File: src/rtl/reel_spin_ctrl.sv
// rtl/reel_spin_ctrl.sv - three-reel spin sequencer: scroll offsets, staggered random stops, result report
module reel_spin_ctrl #(
    parameter int unsigned SPEED          = 4,
    parameter int unsigned SPIN_FRAMES    = 90,
    parameter int unsigned STAGGER_FRAMES = 30,
    parameter logic [15:0] LFSR_SEED      = 16'hACE1
) (
    input  logic       CLK,
    input  logic       RST,
    input  logic       frame_tick,
    input  logic       spin_btn,
    output logic [8:0] reel0_off,
    output logic [8:0] reel1_off,
    output logic [8:0] reel2_off,
    output logic       busy,
    output logic       result_valid,
    output logic [1:0] sym0,
    output logic [1:0] sym1,
    output logic [1:0] sym2,
    output logic       win
);

    localparam logic [9:0]  STEP      = 10'(SPEED);
    localparam logic [15:0] SPIN_N    = 16'(SPIN_FRAMES);
    localparam logic [15:0] STAGGER_N = 16'(STAGGER_FRAMES);

    typedef enum logic [2:0] {
        S_IDLE,
        S_SPIN,
        S_STAGGER,
        S_SETTLE,
        S_REPORT
    } state_t;

    state_t      state, state_nxt;
    logic [15:0] lfsr;
    logic        btn_q;
    logic        btn_rise;
    logic [15:0] frame_cnt;
    logic [15:0] cnt_inc;
    logic [1:0]  idx;
    logic [2:0]  running;
    logic [2:0]  stopping;
    logic [1:0]  target [3];
    logic [8:0]  off [3];

    logic        start;
    logic [2:0]  stop_cmd;
    logic        enter_report;

    assign btn_rise = spin_btn & ~btn_q;
    assign cnt_inc  = frame_cnt + 16'd1;

    function automatic logic [8:0] adv_off(input logic [8:0] o);
        logic [9:0] s;
        s = {1'b0, o} + STEP;
        if (s >= 10'd480)
            s = s - 10'd480;
        return s[8:0];
    endfunction

    function automatic logic [8:0] aligned_off(input logic [1:0] t);
        case (t)
            2'd0:    return 9'd0;
            2'd1:    return 9'd120;
            2'd2:    return 9'd240;
            default: return 9'd360;
        endcase
    endfunction

    function automatic logic [1:0] sym_of(input logic [8:0] o);
        if (o >= 9'd360)      return 2'd3;
        else if (o >= 9'd240) return 2'd2;
        else if (o >= 9'd120) return 2'd1;
        else                  return 2'd0;
    endfunction

    always_ff @(posedge CLK) begin
        if (RST)
            state <= S_IDLE;
        else
            state <= state_nxt;
    end

    always_comb begin
        state_nxt = state;
        case (state)
            S_IDLE:    if (btn_rise) state_nxt = S_SPIN;
            S_SPIN:    if (frame_tick && cnt_inc == SPIN_N) state_nxt = S_STAGGER;
            S_STAGGER: if (frame_tick && cnt_inc == STAGGER_N && idx == 2'd2) state_nxt = S_SETTLE;
            S_SETTLE:  if (running == 3'b000) state_nxt = S_REPORT;
            S_REPORT:  state_nxt = S_IDLE;
            default:   state_nxt = S_IDLE;
        endcase
    end

    always_comb begin
        start        = 1'b0;
        stop_cmd     = 3'b000;
        enter_report = 1'b0;
        case (state)
            S_IDLE:    start = btn_rise;
            S_SPIN:    stop_cmd[0] = frame_tick && (cnt_inc == SPIN_N);
            S_STAGGER: if (frame_tick && cnt_inc == STAGGER_N) stop_cmd = 3'b001 << idx;
            S_SETTLE:  enter_report = (running == 3'b000);
            default:   ;
        endcase
    end

    always_ff @(posedge CLK) begin
        if (RST) begin
            lfsr  <= LFSR_SEED;
            btn_q <= 1'b0;
        end else begin
            lfsr  <= {lfsr[14:0], lfsr[15] ^ lfsr[13] ^ lfsr[12] ^ lfsr[10]};
            btn_q <= spin_btn;
        end
    end

    always_ff @(posedge CLK) begin
        if (RST) begin
            frame_cnt <= 16'd0;
            idx       <= 2'd0;
        end else if (start) begin
            frame_cnt <= 16'd0;
            idx       <= 2'd0;
        end else if ((state == S_SPIN || state == S_STAGGER) && frame_tick) begin
            frame_cnt <= (stop_cmd != 3'b000) ? 16'd0 : cnt_inc;
            if (state == S_SPIN && stop_cmd[0])
                idx <= 2'd1;
            else if (state == S_STAGGER && stop_cmd != 3'b000 && idx != 2'd2)
                idx <= idx + 2'd1;
        end
    end

    // The target check uses the stopping flag from before this edge, so the
    // tick that delivers a stop command still advances the reel.
    always_ff @(posedge CLK) begin
        if (RST) begin
            running  <= 3'b000;
            stopping <= 3'b000;
            for (int i = 0; i < 3; i++) begin
                off[i]    <= 9'd0;
                target[i] <= 2'd0;
            end
        end else begin
            for (int i = 0; i < 3; i++) begin
                if (start) begin
                    running[i]  <= 1'b1;
                    stopping[i] <= 1'b0;
                end else begin
                    if (frame_tick && running[i]) begin
                        if (stopping[i] && off[i] == aligned_off(target[i]))
                            running[i] <= 1'b0;
                        else
                            off[i] <= adv_off(off[i]);
                    end
                    if (stop_cmd[i]) begin
                        stopping[i] <= 1'b1;
                        target[i]   <= lfsr[1:0];
                    end
                end
            end
        end
    end

    always_ff @(posedge CLK) begin
        if (RST) begin
            busy         <= 1'b0;
            result_valid <= 1'b0;
            sym0         <= 2'd0;
            sym1         <= 2'd0;
            sym2         <= 2'd0;
            win          <= 1'b0;
        end else begin
            result_valid <= enter_report;
            if (start)
                busy <= 1'b1;
            else if (enter_report)
                busy <= 1'b0;
            if (enter_report) begin
                sym0 <= sym_of(off[0]);
                sym1 <= sym_of(off[1]);
                sym2 <= sym_of(off[2]);
                win  <= (sym_of(off[0]) == sym_of(off[1])) && (sym_of(off[1]) == sym_of(off[2]));
            end
        end
    end

    assign reel0_off = off[0];
    assign reel1_off = off[1];
    assign reel2_off = off[2];

endmodule

File: config.mk
export PLATFORM = asap7
export DESIGN_NAME = reel_spin_ctrl
export DESIGN_NICKNAME = d
export VERILOG_FILES = /design/src/rtl/reel_spin_ctrl.sv
export SDC_FILE = /design/constraint.sdc
export NUM_CORES = 1
export LEC_CHECK = 0
export BUFFER_PORTS_ARGS = -buffer_cell BUFx2_ASAP7_75t_R
export CORE_ASPECT_RATIO = 0.6
export CORE_MARGIN = 1.5
export CORE_UTILIZATION = 30
export CORNER = TC
export DETAILED_ROUTE_END_ITERATION = 10
export PLACE_DENSITY = 0.48
export REMOVE_ABC_BUFFERS = 1
export SKIP_LAST_GASP = 1
export SYNTH_ARGS = -nofsm -noshare
export SYNTH_HDL_FRONTEND = slang
export SYNTH_SLANG_ARGS = --single-unit
File: constraint.sdc
# times in ps, capacitances in fF
create_clock -name CLK -period 440 [get_ports CLK]
set_clock_uncertainty 15 [all_clocks]
set_input_delay 88 -clock CLK [delete_from_list [all_inputs] [get_ports CLK]]
set_output_delay 88 -clock CLK [all_outputs]
set_load 0.5 [all_outputs]
File: asap7_excerpts/config.mk
# From asap7/config.mk (excerpt)
# The design's config.mk overrides what is set with ?=.
export DONT_USE_CELLS          = *x1p*_ASAP7* *xp*_ASAP7*
export DONT_USE_CELLS          += SDF* ICG*
export IO_PLACER_H             ?= M4
export IO_PLACER_V             ?= M5
export PLACE_DENSITY ?= 0.60
export MIN_ROUTING_LAYER       ?= M2
export MIN_CLK_ROUTING_LAYER   ?= M4
export MAX_ROUTING_LAYER       ?= M7
File: asap7_excerpts/tech.lef
# From asap7/lef/asap7_tech_1x_201209.lef (excerpt)
LAYER M1
  TYPE ROUTING ;
  DIRECTION VERTICAL ;
  PITCH 0.036 ;
  WIDTH 0.018 ;
END M1
LAYER M2
  TYPE ROUTING ;
  DIRECTION HORIZONTAL ;
  WIDTH 0.018 ;
  PITCH 0.045 0.036 ;
END M2
LAYER M3
  TYPE ROUTING ;
  DIRECTION VERTICAL ;
  PITCH 0.036 ;
  WIDTH 0.018 ;
END M3
LAYER M4
  TYPE ROUTING ;
  DIRECTION HORIZONTAL ;
  PITCH 0.048 ;
  WIDTH 0.024 ;
END M4
LAYER M5
  TYPE ROUTING ;
  DIRECTION VERTICAL ;
  PITCH 0.048 ;
  WIDTH 0.024 ;
END M5
LAYER M6
  TYPE ROUTING ;
  DIRECTION HORIZONTAL ;
  PITCH 0.064 ;
  WIDTH 0.032 ;
END M6
LAYER M7
  TYPE ROUTING ;
  DIRECTION VERTICAL ;
  PITCH 0.064 ;
  WIDTH 0.032 ;
  TYPE ROUTING ;
  DIRECTION VERTICAL ;
END M7
# From asap7/lef/asap7sc7p5t_28_R_1x_220121a.lef (excerpt)
SITE asap7sc7p5t
  CLASS CORE ;
  SIZE 0.054 BY 0.270 ;
END asap7sc7p5t
File: asap7_excerpts/setRC.tcl
# From asap7/setRC.tcl (excerpt)
# Resistance in kohm and capacitance in fF, per um of wire. Final timing uses extracted values instead.
set_layer_rc -layer M2 -resistance 4.62311E-02 -capacitance 1.84542E-01
set_layer_rc -layer M3 -resistance 3.63251E-02 -capacitance 1.53955E-01
set_layer_rc -layer M4 -resistance 2.03083E-02 -capacitance 1.89434E-01
set_layer_rc -layer M5 -resistance 1.93005E-02 -capacitance 1.71593E-01
set_layer_rc -layer M6 -resistance 1.18619E-02 -capacitance 1.76146E-01
set_layer_rc -layer M7 -resistance 1.25311E-02 -capacitance 1.47030E-01
set_wire_rc -signal -resistance 3.23151E-02 -capacitance 1.73323E-01
set_wire_rc -clock -resistance 5.13971E-02 -capacitance 1.44549E-01
File: asap7_excerpts/cells.lib
/* Parts of the Liberty data used for synthesis and timing (excerpt, values as in the source). It
   holds, for a selection of cell families, the type with the most total area after synthesis (run
   1). Some cells of the worst setup path after layout (run 1) are included. Some of that path's
   arcs have their delay table, with only the index points near the path's slews and loads. All
   files have the units and conditions of the first. Other cells, attributes and tables are omitted.
   */
/* asap7/lib/NLDM/asap7sc7p5t_AO_RVT_TT_nldm_211120.lib.gz */
library (asap7sc7p5t_AO_RVT_TT_nldm_211120) {
  delay_model : table_lookup;
  capacitive_load_unit (1,ff);
  leakage_power_unit : "1pW";
  time_unit : "1ps";
  voltage_unit : "1V";
  input_threshold_pct_fall : 50;
  input_threshold_pct_rise : 50;
  nom_temperature : 25;
  nom_voltage : 0.7;
  output_threshold_pct_fall : 50;
  output_threshold_pct_rise : 50;
  slew_lower_threshold_pct_fall : 10;
  slew_lower_threshold_pct_rise : 10;
  slew_upper_threshold_pct_fall : 90;
  slew_upper_threshold_pct_rise : 90;
  operating_conditions (PVT_0P7V_25C) {
    process : 1;
    temperature : 25;
    voltage : 0.7;
  }
  lu_table_template (delay_template_7x7_x1) {
    variable_1 : input_net_transition;
    variable_2 : total_output_net_capacitance;
  }
  cell (AOI21x1_ASAP7_75t_R) {
    area : 0.11664;
    pin (Y) {
      direction : output;
      function : "(!A1 * !B) + (!A2 * !B)";
      max_capacitance : 23.04;
      timing () {
        related_pin : "A2";
        timing_sense : negative_unate;
        timing_type : combinational;
        cell_rise (delay_template_7x7_x1) {
          index_1 ("5, 10, 20");
          index_2 ("0.36, 0.72");
          values ( \
            "8.81627, 10.2534", \
            "10.205, 11.6247", \
            "12.4691, 14.1163" \
          );
        }
      }
    }
    pin (A1) {
      direction : input;
      capacitance : 1.11252;
    }
    pin (A2) {
      direction : input;
      capacitance : 0.963289;
    }
    pin (B) {
      direction : input;
      capacitance : 1.13437;
    }
  }
}
/* asap7/lib/NLDM/asap7sc7p5t_OA_RVT_TT_nldm_211120.lib.gz */
library (asap7sc7p5t_OA_RVT_TT_nldm_211120) {
  lu_table_template (delay_template_7x7_x1) {
    variable_1 : input_net_transition;
    variable_2 : total_output_net_capacitance;
  }
  cell (OA21x2_ASAP7_75t_R) {
    area : 0.10206;
    pin (Y) {
      direction : output;
      function : "(A1 * B) + (A2 * B)";
      max_capacitance : 92.16;
      timing () {
        related_pin : "A2";
        timing_sense : positive_unate;
        timing_type : combinational;
        cell_fall (delay_template_7x7_x1) {
          index_1 ("5, 10, 20");
          index_2 ("2.88, 5.76");
          values ( \
            "27.2029, 32.9431", \
            "28.5773, 34.3032", \
            "31.7266, 37.4671" \
          );
        }
      }
    }
    pin (A1) {
      direction : input;
      capacitance : 0.554684;
    }
    pin (A2) {
      direction : input;
      capacitance : 0.584891;
    }
    pin (B) {
      direction : input;
      capacitance : 0.572654;
    }
  }
}
/* asap7/lib/NLDM/asap7sc7p5t_SEQ_RVT_TT_nldm_220123.lib */
library (asap7sc7p5t_SEQ_RVT_TT_nldm_220123) {
  lu_table_template (delay_template_7x7) {
    variable_1 : input_net_transition;
    variable_2 : total_output_net_capacitance;
  }
  cell (DFFHQNx1_ASAP7_75t_R) {
    area : 0.2916;
    leakage_power () {
      value : 229.737;
    }
    pin (QN) {
      direction : output;
      function : "IQN";
      max_capacitance : 46.08;
      timing () {
        related_pin : "CLK";
        timing_sense : non_unate;
        timing_type : rising_edge;
        cell_fall (delay_template_7x7) {
          index_1 ("10, 20, 40");
          index_2 ("2.88, 5.76");
          values ( \
            "60.6831, 73.1098", \
            "63.9543, 76.3841", \
            "69.5821, 82.014" \
          );
        }
      }
    }
    pin (CLK) {
      direction : input;
      capacitance : 0.474736;
    }
    pin (D) {
      direction : input;
      capacitance : 0.558822;
    }
    ff (IQN,IQNN) {
      clocked_on : "CLK";
      next_state : "!D";
    }
  }
}
/* asap7/lib/NLDM/asap7sc7p5t_SIMPLE_RVT_TT_nldm_211120.lib.gz */
library (asap7sc7p5t_SIMPLE_RVT_TT_nldm_211120) {
  lu_table_template (delay_template_7x7_x1) {
    variable_1 : input_net_transition;
    variable_2 : total_output_net_capacitance;
  }
  cell (NOR2x1_ASAP7_75t_R) {
    area : 0.08748;
    leakage_power () {
      value : 82.0628;
    }
    pin (Y) {
      direction : output;
      function : "(!A * !B)";
      max_capacitance : 46.08;
    }
    pin (A) {
      direction : input;
      capacitance : 1.00136;
    }
    pin (B) {
      direction : input;
      capacitance : 1.01718;
    }
  }
  cell (OR3x1_ASAP7_75t_R) {
    area : 0.08748;
    leakage_power () {
      value : 98.7865;
    }
    pin (Y) {
      direction : output;
      function : "(A) + (B) + (C)";
      max_capacitance : 46.08;
    }
    pin (A) {
      direction : input;
      capacitance : 0.591509;
    }
    pin (B) {
      direction : input;
      capacitance : 0.553062;
    }
    pin (C) {
      direction : input;
      capacitance : 0.553348;
    }
  }
  cell (OR4x2_ASAP7_75t_R) {
    area : 0.11664;
    pin (Y) {
      direction : output;
      function : "(A) + (B) + (C) + (D)";
      max_capacitance : 92.16;
      timing () {
        related_pin : "C";
        timing_sense : positive_unate;
        timing_type : combinational;
        cell_fall (delay_template_7x7_x1) {
          index_1 ("40, 80");
          index_2 ("2.88, 5.76");
          values ( \
            "56.399, 63.8025", \
            "63.4985, 71.0596" \
          );
        }
      }
    }
    pin (A) {
      direction : input;
      capacitance : 0.594252;
    }
    pin (B) {
      direction : input;
      capacitance : 0.551577;
    }
    pin (C) {
      direction : input;
      capacitance : 0.548324;
    }
    pin (D) {
      direction : input;
      capacitance : 0.565738;
    }
  }
}
Word-level counts from Yosys, hierarchy flattened
Memories as Yosys holds them, arrays and structs flattened.
Cells that the tools add are included.
{ "word_totals": {"input_bits": 4, "mem_count": 2, "elab_cells": 209, "output_inout_bits": 36, "ram_bits": 33, "ff_bits": 53} }
{ "op_classes": {"mux": 101, "bitwise": 11, "n_reduce_logical": 35, "n_eq_ne": 22, "n_shift": 1, "n_lt_le_gt_ge": 12, "n_addsub": 8} }
{ "mem_list": {"columns": ["name", "depth", "word_bits", "rd", "rd_ports_with_merged_regs", "write_ports", "line", "source"], "rows": [
  ["off", 3, 9, 3, 0, 3, "45", "logic [8:0] off [3];"],
  ["target", 3, 2, 3, 0, 3, "44", "logic [1:0] target [3];"]
]} }
{ "op_table": {"columns": ["op", "count"], "rows": [
  ["$mux W9", 27],
  ["$pmux W9 S3", 3],
  ["$mux W1", 45],
  ["$mux W2", 18],
  ["$add A9 B3 Y10 const B", 3],
  ["$ge A10 B9 Y1 const B", 3],
  ["$eq A9 B9 Y1", 3],
  ["$ge A9 B7 Y1 const B", 3],
  ["$ge A9 B8 Y1 const B", 3],
  ["$ge A9 B9 Y1 const B", 3],
  ["$sub A9 B9 Y9 const B", 3],
  ["$add A16 B1 Y16 const B", 1],
  ["$eq A16 B5 Y1 const B", 1],
  ["$eq A16 B7 Y1 const B", 1],
  ["$mux W16", 1],
  ["$reduce_bool A2 Y1", 8],
  ["$mux W3", 5],
  ["$logic_and A1 B1 Y1", 14],
  ["$pmux W3 S4", 1],
  ["$ne A2 B2 Y1 const B", 5],
  ["$eq A2 B2 Y1 const B", 4],
  ["$reduce_and A2 Y1", 4],
  ["$eq A2 B1 Y1 const B", 3],
  ["$eq A3 B2 Y1 const B", 2],
  ["15 further kinds", 26]
]} }

Logic depth before layout (Yosys ltp)
Gate-level depths: netlist (run 1).
An unclocked memory read counts as a cell.
{ "logic_depth": {"word_depth": 14, "depth_mapped": 10, "depth_no_buf": 7} }

Worst setup path before layout (run 1)
OpenSTA, ideal clock, no wires.
{ "synth_path": {"path_kind": "register -> register", "startpoint": "register frame_cnt[2]", "endpoint": "register frame_cnt[6]", "path_slack_ps": 43.7, "required_time_ps": 404.0, "arrival_time_ps": 360.3, "setup_ps": 21.0, "path_stages_with_launch": 9, "period_less_slack_ps": 396.3, "path_buffers": 1, "cell_sequence": "DFFHQNx1 -> OR5x1 -> BUFx6f -> OR4x2 -> OA211x2 -> OA21x2 -> OA211x2 -> OR4x1 -> AOI21x1"} }
{ "synth_via": {"elab_chain_len": 7, "elab_cells_between_ends": 10, "cone_classes": "add/sub (1); eq/ne (2); mux (4); reduce/logical (3)"} }
{ "synth_rtl": {"columns": ["element", "line", "source"], "rows": [
  ["from (decl)", "39", "logic [15:0] frame_cnt;"],
  ["from (signal assigned)", "128", "frame_cnt <= (stop_cmd != 3'b000) ? 16'd0 : cnt_inc;"],
  ["$add A16 B1 Y16 (*)", "52", "assign cnt_inc = frame_cnt + 16'd1;"],
  ["$eq A16 B5 Y1", "104", "S_STAGGER: if (frame_tick && cnt_inc == STAGGER_N) stop_cmd = 3'b001 << idx;"],
  ["$logic_and A1 B1 Y1", "104", null],
  ["$mux W3", "104", null],
  ["$pmux W1 S2 or $mux W2 (tied branches)", "101", "case (state)"],
  ["$reduce_bool A3 Y1", "128", null],
  ["$mux W16 (*)", "128", null]
]} }
Every way passes the cells marked *; elsewhere a longest branch is shown, timed or not.
A chain may end at the register's enable or synchronous reset.

Worst setup path in the final report (run 1)
{ "layout_path": {"startpoint": "register frame_cnt[1]", "endpoint": "register frame_cnt[6]"} }
Same word-level chain as after synthesis.

Cells and area after synthesis (run 1), for the excerpt's cell types
{ "synth_cell_usage": {"columns": ["cell", "count", "area_um2"], "rows": [
  ["DFFHQNx1", 80, 23.328],
  ["NOR2x1", 35, 3.062],
  ["OR3x1", 32, 2.799],
  ["OA21x2", 26, 2.654],
  ["AOI21x1", 11, 1.283],
  ["OR4x2", 2, 0.233],
  ["other types (34)", 343, 31.945],
  ["total", 529, 65.304]
]} }

Cell delays on the worst setup path of the routed design (run 1)
Extracted parasitics: loads include the wires, and delays are computed at the effective capacitance, not at the whole load.
{ "layout_path_start": {"path_kind": "register -> register", "launch_clk_at_ps": 65.5} }
{ "layout_arcs": {"columns": ["cell", "pins", "edges", "wire_delay_in_ps", "input_transition_ps", "fanout", "output_load_fF", "cell_delay_ps", "t_out_ps"], "rows": [
  ["DFFHQNx1", "CLK->QN", "rise->fall", 0.0, 25.9, 5, 3.68, 68.9, 134.4],
  ["OR5x1", "B->Y", "fall->fall", 0.3, 41.2, 7, 5.01, 68.3, 203.0],
  ["OR4x2", "C->Y", "fall->fall", 0.7, 48.2, 6, 5.61, 64.7, 268.4],
  ["OA211x2", "A2->Y", "fall->fall", 0.3, 33.0, 1, 0.81, 38.4, 307.1],
  ["OA21x2", "A2->Y", "fall->fall", 0.1, 13.6, 6, 4.29, 32.2, 339.4],
  ["OA211x2", "C->Y", "fall->fall", 0.6, 22.1, 3, 2.73, 46.4, 386.4],
  ["OR4x1", "D->Y", "fall->fall", 0.2, 20.1, 1, 1.21, 42.3, 428.9],
  ["AOI21x1", "A2->Y", "fall->rise", 0.1, 18.2, 1, 0.59, 13.1, 442.2]
]} }
{ "layout_path_end": {"arrival_time_ps": 442.2, "required_time_ps": 480.7, "path_slack_ps": 38.5} }

==> results.toml, run 1 <==
[global_routing]
track_usage_pct = 5.18
grt_pass1_wl_mm = 2.11
overflow = 0
grt_max_degree = 27
grt_pass1_vias = 4071

[clock_network]
clk_latency_ps = 67
cts_sinks = 80
numCtsBuffers = 9
cts_resized = 0
tritoncts = "done"
cts_buffer_depth = 2
holdBufCountCts = 0
clkSlewWorstSetupHoldPaths_ps = 27
cts_setup_buffers = 0
htree_num_levels = 3
cts_root_buffer = "BUFx4"

[yosys]
yosysWarnings = 1
syn_inst = 529
avgSynthCellArea_sq_um = 0.123
yosys_register_bits = 80
synth.area.top_cells = "DFFHQNx1 36%, NOR2x1 4.7%, OR3x1 4.3%"
yosysTopAreaCell = "DFFHQNx1"
synth.top_cell.area_share_pct = 35.7
yosysSeqAreaShare_pct = 35.7
synthArstFlopShare_pct = 0
ys_types = 40
yosys_most_used_dff = "DFFHQNx1"
syn_area_sq_um = 65.3

[floorplan]
core_sq_um = 210
start_util_pct = 31.0
row_count = 41
die_x_um = 22.0
dieArea_sq_um = 318
die_height_um = 14.4
ioPinCount = 40

[run_status]
status = "finished clean"

[power]
total_power_uw = 402
irDropWorstVdd_uv = 1650
cellLeakagePower_nw = 67.7
pwr-share-clk_pct = 34.4
power_density_nw_per_um2 = 5730
swShare_pct = 27.4
combPwrFrac_pct = 9.4
p_seq_share_pct = 56.1
internal_power_uw = 292
switching_power_uw = 110

[setup_path]
crit_chain = "OR5x1 -> OR4x2 -> OA211x2 -> OA21x2 -> OA211x2 -> OR4x1 -> AOI21x1"
max_stage_delay_ps = 69
critPathRequiredTime_ps = 481
worst_path_max_delay_cell = "DFFHQNx1"
crit_buf_inv = 0
criticalPathCategory = "flip-flop to flip-flop"
crit_top_cell = "OA211x2"
crit_family = "simple AND/OR/NAND/NOR gates"
startpoint_type = "flip-flop"
cp_max_fo = 7
arrival_ps = 442
critPathCaptureType = "flip-flop"

[place]
place_area_sq_um = 68.6
io_buffers = 33
gp_congestion = 0.572
dp_hpwl_mm = 1.01

[final_layout]
seqCellArea_sq_um = 23.3
drive_gt1_share_pct = 33.5
stdcell_area_sq_um = 70.3
nets = 560
multiInputGateArea_sq_um = 36.0
layout_common_cells = "80 x DFFHQNx1, 62 x INVx1, 35 x NOR2x1"
diodes = 0
mostFrequentLayoutCell = "DFFHQNx1"
syn2layout_area_growth_pct = 7.61
fill_cells = 1014

[sta]
final-setup-viol-count = 0
min_period_ps = 402
max_freq_mhz = 2490
grt_setup_unrepaired = "no"
post-route-period-util_pct = 91.3
hold_violations = 0
slew-limit-headroom_pct = 65.8
final_max_slew_viol_count = 0
worst_pin_slew_ps = 109
tns_ps = 0

[routing]
drc_errors = 0
dr.pass1.iters = 3
ant_nets = 0
wl_per_cell_um = 2.08
vias = 4632
drtIter0Drc = 109
drt_wl_total_mm = 1.34
post_drt_via_cell_ratio = 7.20

[worst_hold_path]
holdCritPathClass = "primary input to flip-flop"

[job]
cap_violations = 0
## cell usage after synthesis (18+ instances only)
| master | count |
|---|---|
| AND3x1 | 29 |
| OAI21x1 | 18 |
| AO21x1 | 25 |
| AND2x2 | 28 |
| DFFHQNx1 | 80 |
| OA21x2 | 26 |
| BUFx2 | 30 |
| OR2x2 | 20 |
| NAND2x1 | 29 |
| NOR2x1 | 35 |
| INVx1 | 62 |
| OR3x1 | 32 |
| OA211x2 | 23 |
## sequential cells by signal, indices dropped and copies added, names as in the netlist, 2 cells and up
name       count
sym1           2
idx            2
sym0           2
target         6
sym2           2
stopping       3
running        3
state          3
off           21
lfsr          16
frame_cnt     16
## area by class of cell
| type | count | area share (%) |
|---|---|---|
| clock buffers | 11 | 1.70 |
| clock inverters | 5 | 0.685 |
| inverters | 62 | 3.86 |
| multi-input cells | 348 | 51.3 |
| flip-flops and latches | 80 | 33.2 |
| well taps | 82 | 3.40 |
| tie cells | 6 | 0.373 |
| repair buffers | 49 | 5.50 |
## power by group through the flow
stage | registers, mW | clock network, mW | logic, mW
global placement | 0.235 | 0 | 0.0381
detailed placement | 0.235 | 0 | 0.0381
finish | 0.226 | 0.139 | 0.0379
floorplan | 0.235 | 0 | 0.0277
CTS | 0.226 | 0.142 | 0.0383
global route | 0.226 | 0.148 | 0.0402
## worst reg2reg max path, delay by kind of cell (launching register included)
kind / cells / stage delay (ps)
AO/OA/AOI/OAI: 4 / 131
flip-flops: 1 / 69
AND/OR/NAND/NOR: 3 / 177
## stage by stage
stage               setup WS (ps)  hold WS (ps)  util, %  std cells
floorplan                    31.1          30.7        -        496
global placement             38.9          31.1     32.6        627
detailed placement           35.7          31.0     32.6        627
CTS                          38.2          25.7     33.4        643
global route                 28.6          23.9     33.4        643
finish                       38.5          28.1     33.4        643
## metal layers
metal / GRT usage [%] / wire, um
M6: 0 / 0
M5: 1.32 / 31
M7: 0 / 0
M2: 14.0 / 674
M4: 2.13 / 99
M3: 8.16 / 533
## logic make-up (layout without fill, tap and decap cells)
| logic type | count (synthesis) | after routing | share of synthesized area [%] |
|---|---|---|---|
| DFF | 80 | 80 | 35.7 |
| xor gates and xnor gates | 16 | 16 | 3.93 |
| and+or+nand+nor | 204 | 204 | 28.6 |
| other | 1 | 6 | 0.0670 |
| AOI/OAI and AO/OA | 128 | 128 | 22.7 |
| buffers and inverters | 100 | 127 | 9.02 |
## path summary, 6_finish.rpt
path | cells past startpoint | startpoint | endpoint | slack, ps
max reg2reg | 7 | frame_cnt[1]$_SDFFE_PP0P_ | frame_cnt[6]$_SDFFE_PP0P_ | 38
min reg2reg | 1 | lfsr[14]$_SDFF_PP0_ | lfsr[15]$_SDFF_PP1_ | 31
max | 7 | frame_cnt[1]$_SDFFE_PP0P_ | frame_cnt[6]$_SDFFE_PP0P_ | 38
min | 2 | spin_btn | btn_q$_SDFF_PP0_ | 28
Note: power is estimated with default switching activity, not from simulation.
==> run 2, diff against run 1 <==
RECOVER_POWER = 25   (was default)
==> run 2 against run 1 <==
Combinational power about the same. Cell count stayed put. Largest cell class unchanged. Non-clock buffer count unchanged. Total power about the same. Hold slack got worse by 0.11 ps. Routed wire length stayed put. Worst setup slack got worse by 0.25 ps. Maximum frequency about the same. Cell area down 0.12%.
==> results.toml, run 2 (synthesis results as in run 1) <==
[global_routing]
grt_max_degree = 27
track_usage_pct = 5.18
use_m2_pct = 14.0
use_m3_pct = 8.16
grt_pass1_vias = 4071
grt_pass1_wl_mm = 2.11
use_m4_pct = 2.13
grt.busiest_layer = "M2"
overflow = 0

[setup_path]
r2r-end = "frame_cnt[6]$_SDFFE_PP0P_"
crit_buf_inv = 0
crit_top_cell = "OA211x2"
cp_max_fo = 7
worst_path_max_delay_cell = "DFFHQNx1"
crit_chain = "OR5x1 -> OR4x2 -> OA211x2 -> OA21x2 -> OA211x2 -> OR4x1 -> AOI21x1"
criticalPathCategory = "flip-flop to flip-flop"
reg2reg_depth = 7
critPathCaptureType = "flip-flop"
reg2reg_from = "frame_cnt[1]$_SDFFE_PP0P_"
arrival_ps = 443
max_stage_delay_ps = 69
startpoint_type = "flip-flop"
critPathRequiredTime_ps = 481
rrSetupSlack_ps = 38
crit_family = "simple AND/OR/NAND/NOR gates"

[routing]
vias = 4602
wl_m2_um = 679
wl_m3_um = 534
dr.pass1.iters = 3
drtIter0Drc = 94
drc_errors = 0
ant_nets = 0
wl_per_cell_um = 2.08
wl_m4_um = 93
drt_wl_total_mm = 1.34
post_drt_via_cell_ratio = 7.16

[clock_network]
cts_sinks = 80
cts_root_buffer = "BUFx4"
htree_num_levels = 3
holdBufCountCts = 0
tritoncts = "done"
clkSlewWorstSetupHoldPaths_ps = 27
cts_resized = 0
cts_setup_buffers = 0
clk_latency_ps = 67
numCtsBuffers = 9
cts_buffer_depth = 2

[final_layout]
top_regs = "off: 21 flops, frame_cnt: 16 flops, lfsr: 16 flops"
largest_register = "off"
syn2layout_area_growth_pct = 7.48
diodes = 0
mostFrequentLayoutCell = "DFFHQNx1"
drive_gt1_share_pct = 33.5
layout_common_cells = "80 x DFFHQNx1, 62 x INVx1, 36 x BUFx2"
stdcell_area_sq_um = 70.2
nets = 560
largest_reg_flops = 21

[power]
power_density_nw_per_um2 = 5730
cellLeakagePower_nw = 67.5
irDropWorstVdd_uv = 1650

[sta]
post-route-period-util_pct = 91.3
grt_setup_unrepaired = "no"
slew-limit-headroom_pct = 64.8
tns_ps = 0
hold_violations = 0
final_max_slew_viol_count = 0
min_period_ps = 402
worst_pin_slew_ps = 113
max_freq_mhz = 2490
final-setup-viol-count = 0

[floorplan]
die_height_um = 14.4
ioPinCount = 40
core_sq_um = 210
row_count = 41
dieArea_sq_um = 318
die_x_um = 22.0
start_util_pct = 31.0

[place]
gp_congestion = 0.572
place_area_sq_um = 68.6
io_buffers = 33
dp_hpwl_mm = 1.01

[worst_hold_path]
hold_depth = 2
worstHoldStart = "spin_btn"
holdPathEnd = "btn_q$_SDFF_PP0_"
holdCritPathClass = "primary input to flip-flop"

[run_status]
status = "finished clean"

[job]
cap_violations = 0
[run 2: cell count changes in the layout (fill, tap and decap cells not counted)]
cell	previous run	this run
BUFx2	34	36
BUFx3	15	14
BUFx6f	1	0
[run 2: worst max path at each step]
| stage | from | depth (start not counted) | end | slack (ps) |
|---|---|---|---|---|
| 5_1_grt | frame_cnt[1]$_SDFFE_PP0P_ | 7 | frame_cnt[6]$_SDFFE_PP0P_ | 29 |
| 6_report | frame_cnt[1]$_SDFFE_PP0P_ | 7 | frame_cnt[6]$_SDFFE_PP0P_ | 38 |
| 4_1_cts | frame_cnt[1]$_SDFFE_PP0P_ | 7 | frame_cnt[6]$_SDFFE_PP0P_ | 38 |
| 2_1_floorplan | frame_cnt[0]$_SDFFE_PP0P_ | 7 | frame_cnt[6]$_SDFFE_PP0P_ | 31 |
| 3_5_place_dp | frame_cnt[1]$_SDFFE_PP0P_ | 7 | frame_cnt[6]$_SDFFE_PP0P_ | 36 |
| 3_3_place_gp | frame_cnt[1]$_SDFFE_PP0P_ | 7 | frame_cnt[6]$_SDFFE_PP0P_ | 39 |
[run 2: area by class of cell]
cell class / instances / area, sq um
Clock inverter: 5 / 0.481
Timing Repair Buffer: 49 / 3.78
Tie cell: 6 / 0.262
Tap cell: 82 / 2.39
Fill cell: 1014 / 140
Sequential cell: 80 / 23.3
Inverter: 62 / 2.71
Multi-Input combinational cell: 348 / 36.0
Clock buffer: 11 / 1.20
[run 2: metrics by stage]
step                std cells  hold WS [ps]  power (mW)  setup WS [ps]  utilization [%]
global placement          627          31.1       0.273           38.9             32.6
global route              643          23.9       0.415           28.6             33.4
finish                    643          27.9       0.402           38.2             33.4
detailed placement        627          31.0       0.273           35.7             32.6
floorplan                 496          30.7       0.263           31.1                -
CTS                       643          25.7       0.407           38.2             33.4
[run 2: layer usage]
| layer | vias to the layer above | share of wire, % |
|---|---|---|
| M6 | 0 | 0 |
| M3 | 212 | 40 |
| M4 | 34 | 6.9 |
| M2 | 2508 | 51 |
| M1 | 1848 | - |
| M7 | - | 0 |
| M5 | 0 | 2.3 |
[run 2: where the power goes]
part           total (mW)  internal [mW]  switching [mW]
combinational      0.0378         0.0163          0.0214
sequential          0.226          0.220         0.00543
clock               0.139         0.0551          0.0835
total               0.402          0.292           0.110
==> run 3, diff against run 2 <==
CORE_UTILIZATION = 52   (was 30)
CTS_CLUSTER_SIZE = 25   (was default)
PLACE_DENSITY = 0.73   (was 0.48)
==> run 3 against run 2 <==
Worst setup slack worse by 7.5 ps. Die area down 36%. Combinational power down 1%. Hold slack better by 1.6 ps. Total power up 4.9%. Sequential share of layout area up 0.090 points. First-iteration DRC count down 8.5%. Cell count down 3.4%. Via count up 1.2%. Routed wire length down 8.5%. Global-route usage up 2.2 points. Largest cell class unchanged. Largest power group unchanged.
==> results.toml, run 3 (synthesis results as in run 1) <==
[power]
swShare_pct = 27.4
switching_power_uw = 116
combPwrFrac_pct = 8.9
internal_power_uw = 306
power_density_nw_per_um2 = 6030
total_power_uw = 422
cellLeakagePower_nw = 67.6
irDropWorstVdd_uv = 2280
pwr-share-clk_pct = 37.6
p_seq_share_pct = 53.6

[final_layout]
top_regs = "off: 21 flops, frame_cnt: 16 flops, lfsr: 16 flops"
drive_gt1_share_pct = 33.3
mostFrequentLayoutCell = "DFFHQNx1"
nets = 558
syn2layout_area_growth_pct = 7.19
layout_common_cells = "80 x DFFHQNx1, 62 x INVx1, 36 x BUFx2"
largest_reg_flops = 21
diodes = 0
largest_register = "off"

[clock_network]
holdBufCountCts = 0
cts_resized = 0
tritoncts = "done"
clkSlewWorstSetupHoldPaths_ps = 29
cts_setup_buffers = 0
cts_root_buffer = "BUFx4"
numCtsBuffers = 9
clk_latency_ps = 66
cts_sinks = 80
htree_num_levels = 3
cts_buffer_depth = 2

[setup_path]
worst_path_max_delay_cell = "OR5x1"
crit_family = "simple AND/OR/NAND/NOR gates"
criticalPathCategory = "flip-flop to flip-flop"
crit_chain = "OR5x1 -> OR4x2 -> OA211x2 -> OA21x2 -> OA211x2 -> OR4x1 -> AOI21x1"
startpoint_type = "flip-flop"
crit_buf_inv = 0
crit_top_cell = "OA211x2"
max_stage_delay_ps = 79
arrival_ps = 446
critPathCaptureType = "flip-flop"
critPathRequiredTime_ps = 477
cp_max_fo = 9

[floorplan]
core_sq_um = 121
ioPinCount = 40
dieArea_sq_um = 204
die_height_um = 11.7
row_count = 31
die_x_um = 17.5
start_util_pct = 54.1

[sta]
min_period_ps = 409
slew-limit-headroom_pct = 64.9
post-route-period-util_pct = 93.0
grt_setup_unrepaired = "no"
final_max_slew_viol_count = 0
final-setup-viol-count = 0
tns_ps = 0
hold_violations = 0
max_freq_mhz = 2440
worst_pin_slew_ps = 112

[place]
gp_congestion = 0.585
io_buffers = 33
dp_hpwl_um = 929

[routing]
dr.pass1.iters = 2
drt_wl_total_mm = 1.23
post_drt_via_cell_ratio = 7.50
drtIter0Drc = 86
drc_errors = 0
vias = 4658
ant_nets = 0
wl_m3_um = 525
wl_m2_um = 548
wl_m4_um = 125
wl_per_cell_um = 1.97

[job]
cap_violations = 0

[global_routing]
track_usage_pct = 7.42
grt_max_degree = 21
overflow = 0
grt_pass1_vias = 4120
grt_pass1_wl_mm = 1.99

[worst_hold_path]
holdCritPathClass = "primary input to flip-flop"

[run_status]
status = "finished clean"
==> run 3: final timing paths <==
path,startpoint,end,slack [ps],depth (start not counted)
max reg2reg,frame_cnt[4]$_SDFFE_PP0P_,frame_cnt[6]$_SDFFE_PP0P_,31,7
min,spin_btn,btn_q$_SDFF_PP0_,30,2
min reg2reg,lfsr[9]$_SDFF_PP0_,lfsr[10]$_SDFF_PP1_,30,1
max,frame_cnt[4]$_SDFFE_PP0P_,frame_cnt[6]$_SDFFE_PP0P_,31,7
==> run 3: final cells by class <==
| type | instances | area (sq um) |
|---|---|---|
| Clock buffer | 10 | 1.36 |
| Clock inverter | 6 | 0.904 |
| Fill cell | 615 | 50.7 |
| Inverter | 62 | 2.71 |
| Multi-Input combinational cell | 348 | 36.0 |
| Sequential cell | 80 | 23.3 |
| Tap cell | 62 | 1.81 |
| Tie cell | 6 | 0.262 |
| Timing Repair Buffer | 47 | 3.59 |
==> run 3: metal layers <==
metal	GRT usage [%]	part of all wire [%]	vias up
M1	-	-	1844
M2	19.1	45	2491
M3	13.0	43	286
M4	2.58	10	37
M5	1.61	2.1	0
M6	0	0	0
M7	0	0	-
==> run 3: power groups by stage <==
stage | Combinational, mW | Clock [mW] | Sequential (mW)
3_5_place_dp | 0.0377 | 0 | 0.235
4_1_cts | 0.0379 | 0.160 | 0.226
5_1_grt | 0.0396 | 0.167 | 0.226
3_3_place_gp | 0.0373 | 0 | 0.235
2_1_floorplan | 0.0277 | 0 | 0.235
6_report | 0.0374 | 0.159 | 0.226
==> run 3: through the flow <==
stage          setup WS, ps  utilization, %  std cells  instance area (sq um)  hold slack, ps
3_5_place_dp           36.5            56.2        605                   67.8            31.2
4_1_cts                35.2            58.1        621                   70.1            27.2
5_1_grt                24.0            58.0        621                   70.0            26.0
3_3_place_gp           40.9            56.2        605                   67.8            31.1
6_report               30.7            58.0        621                   70.0            29.5
2_1_floorplan          31.1               -        496                   62.3            30.7
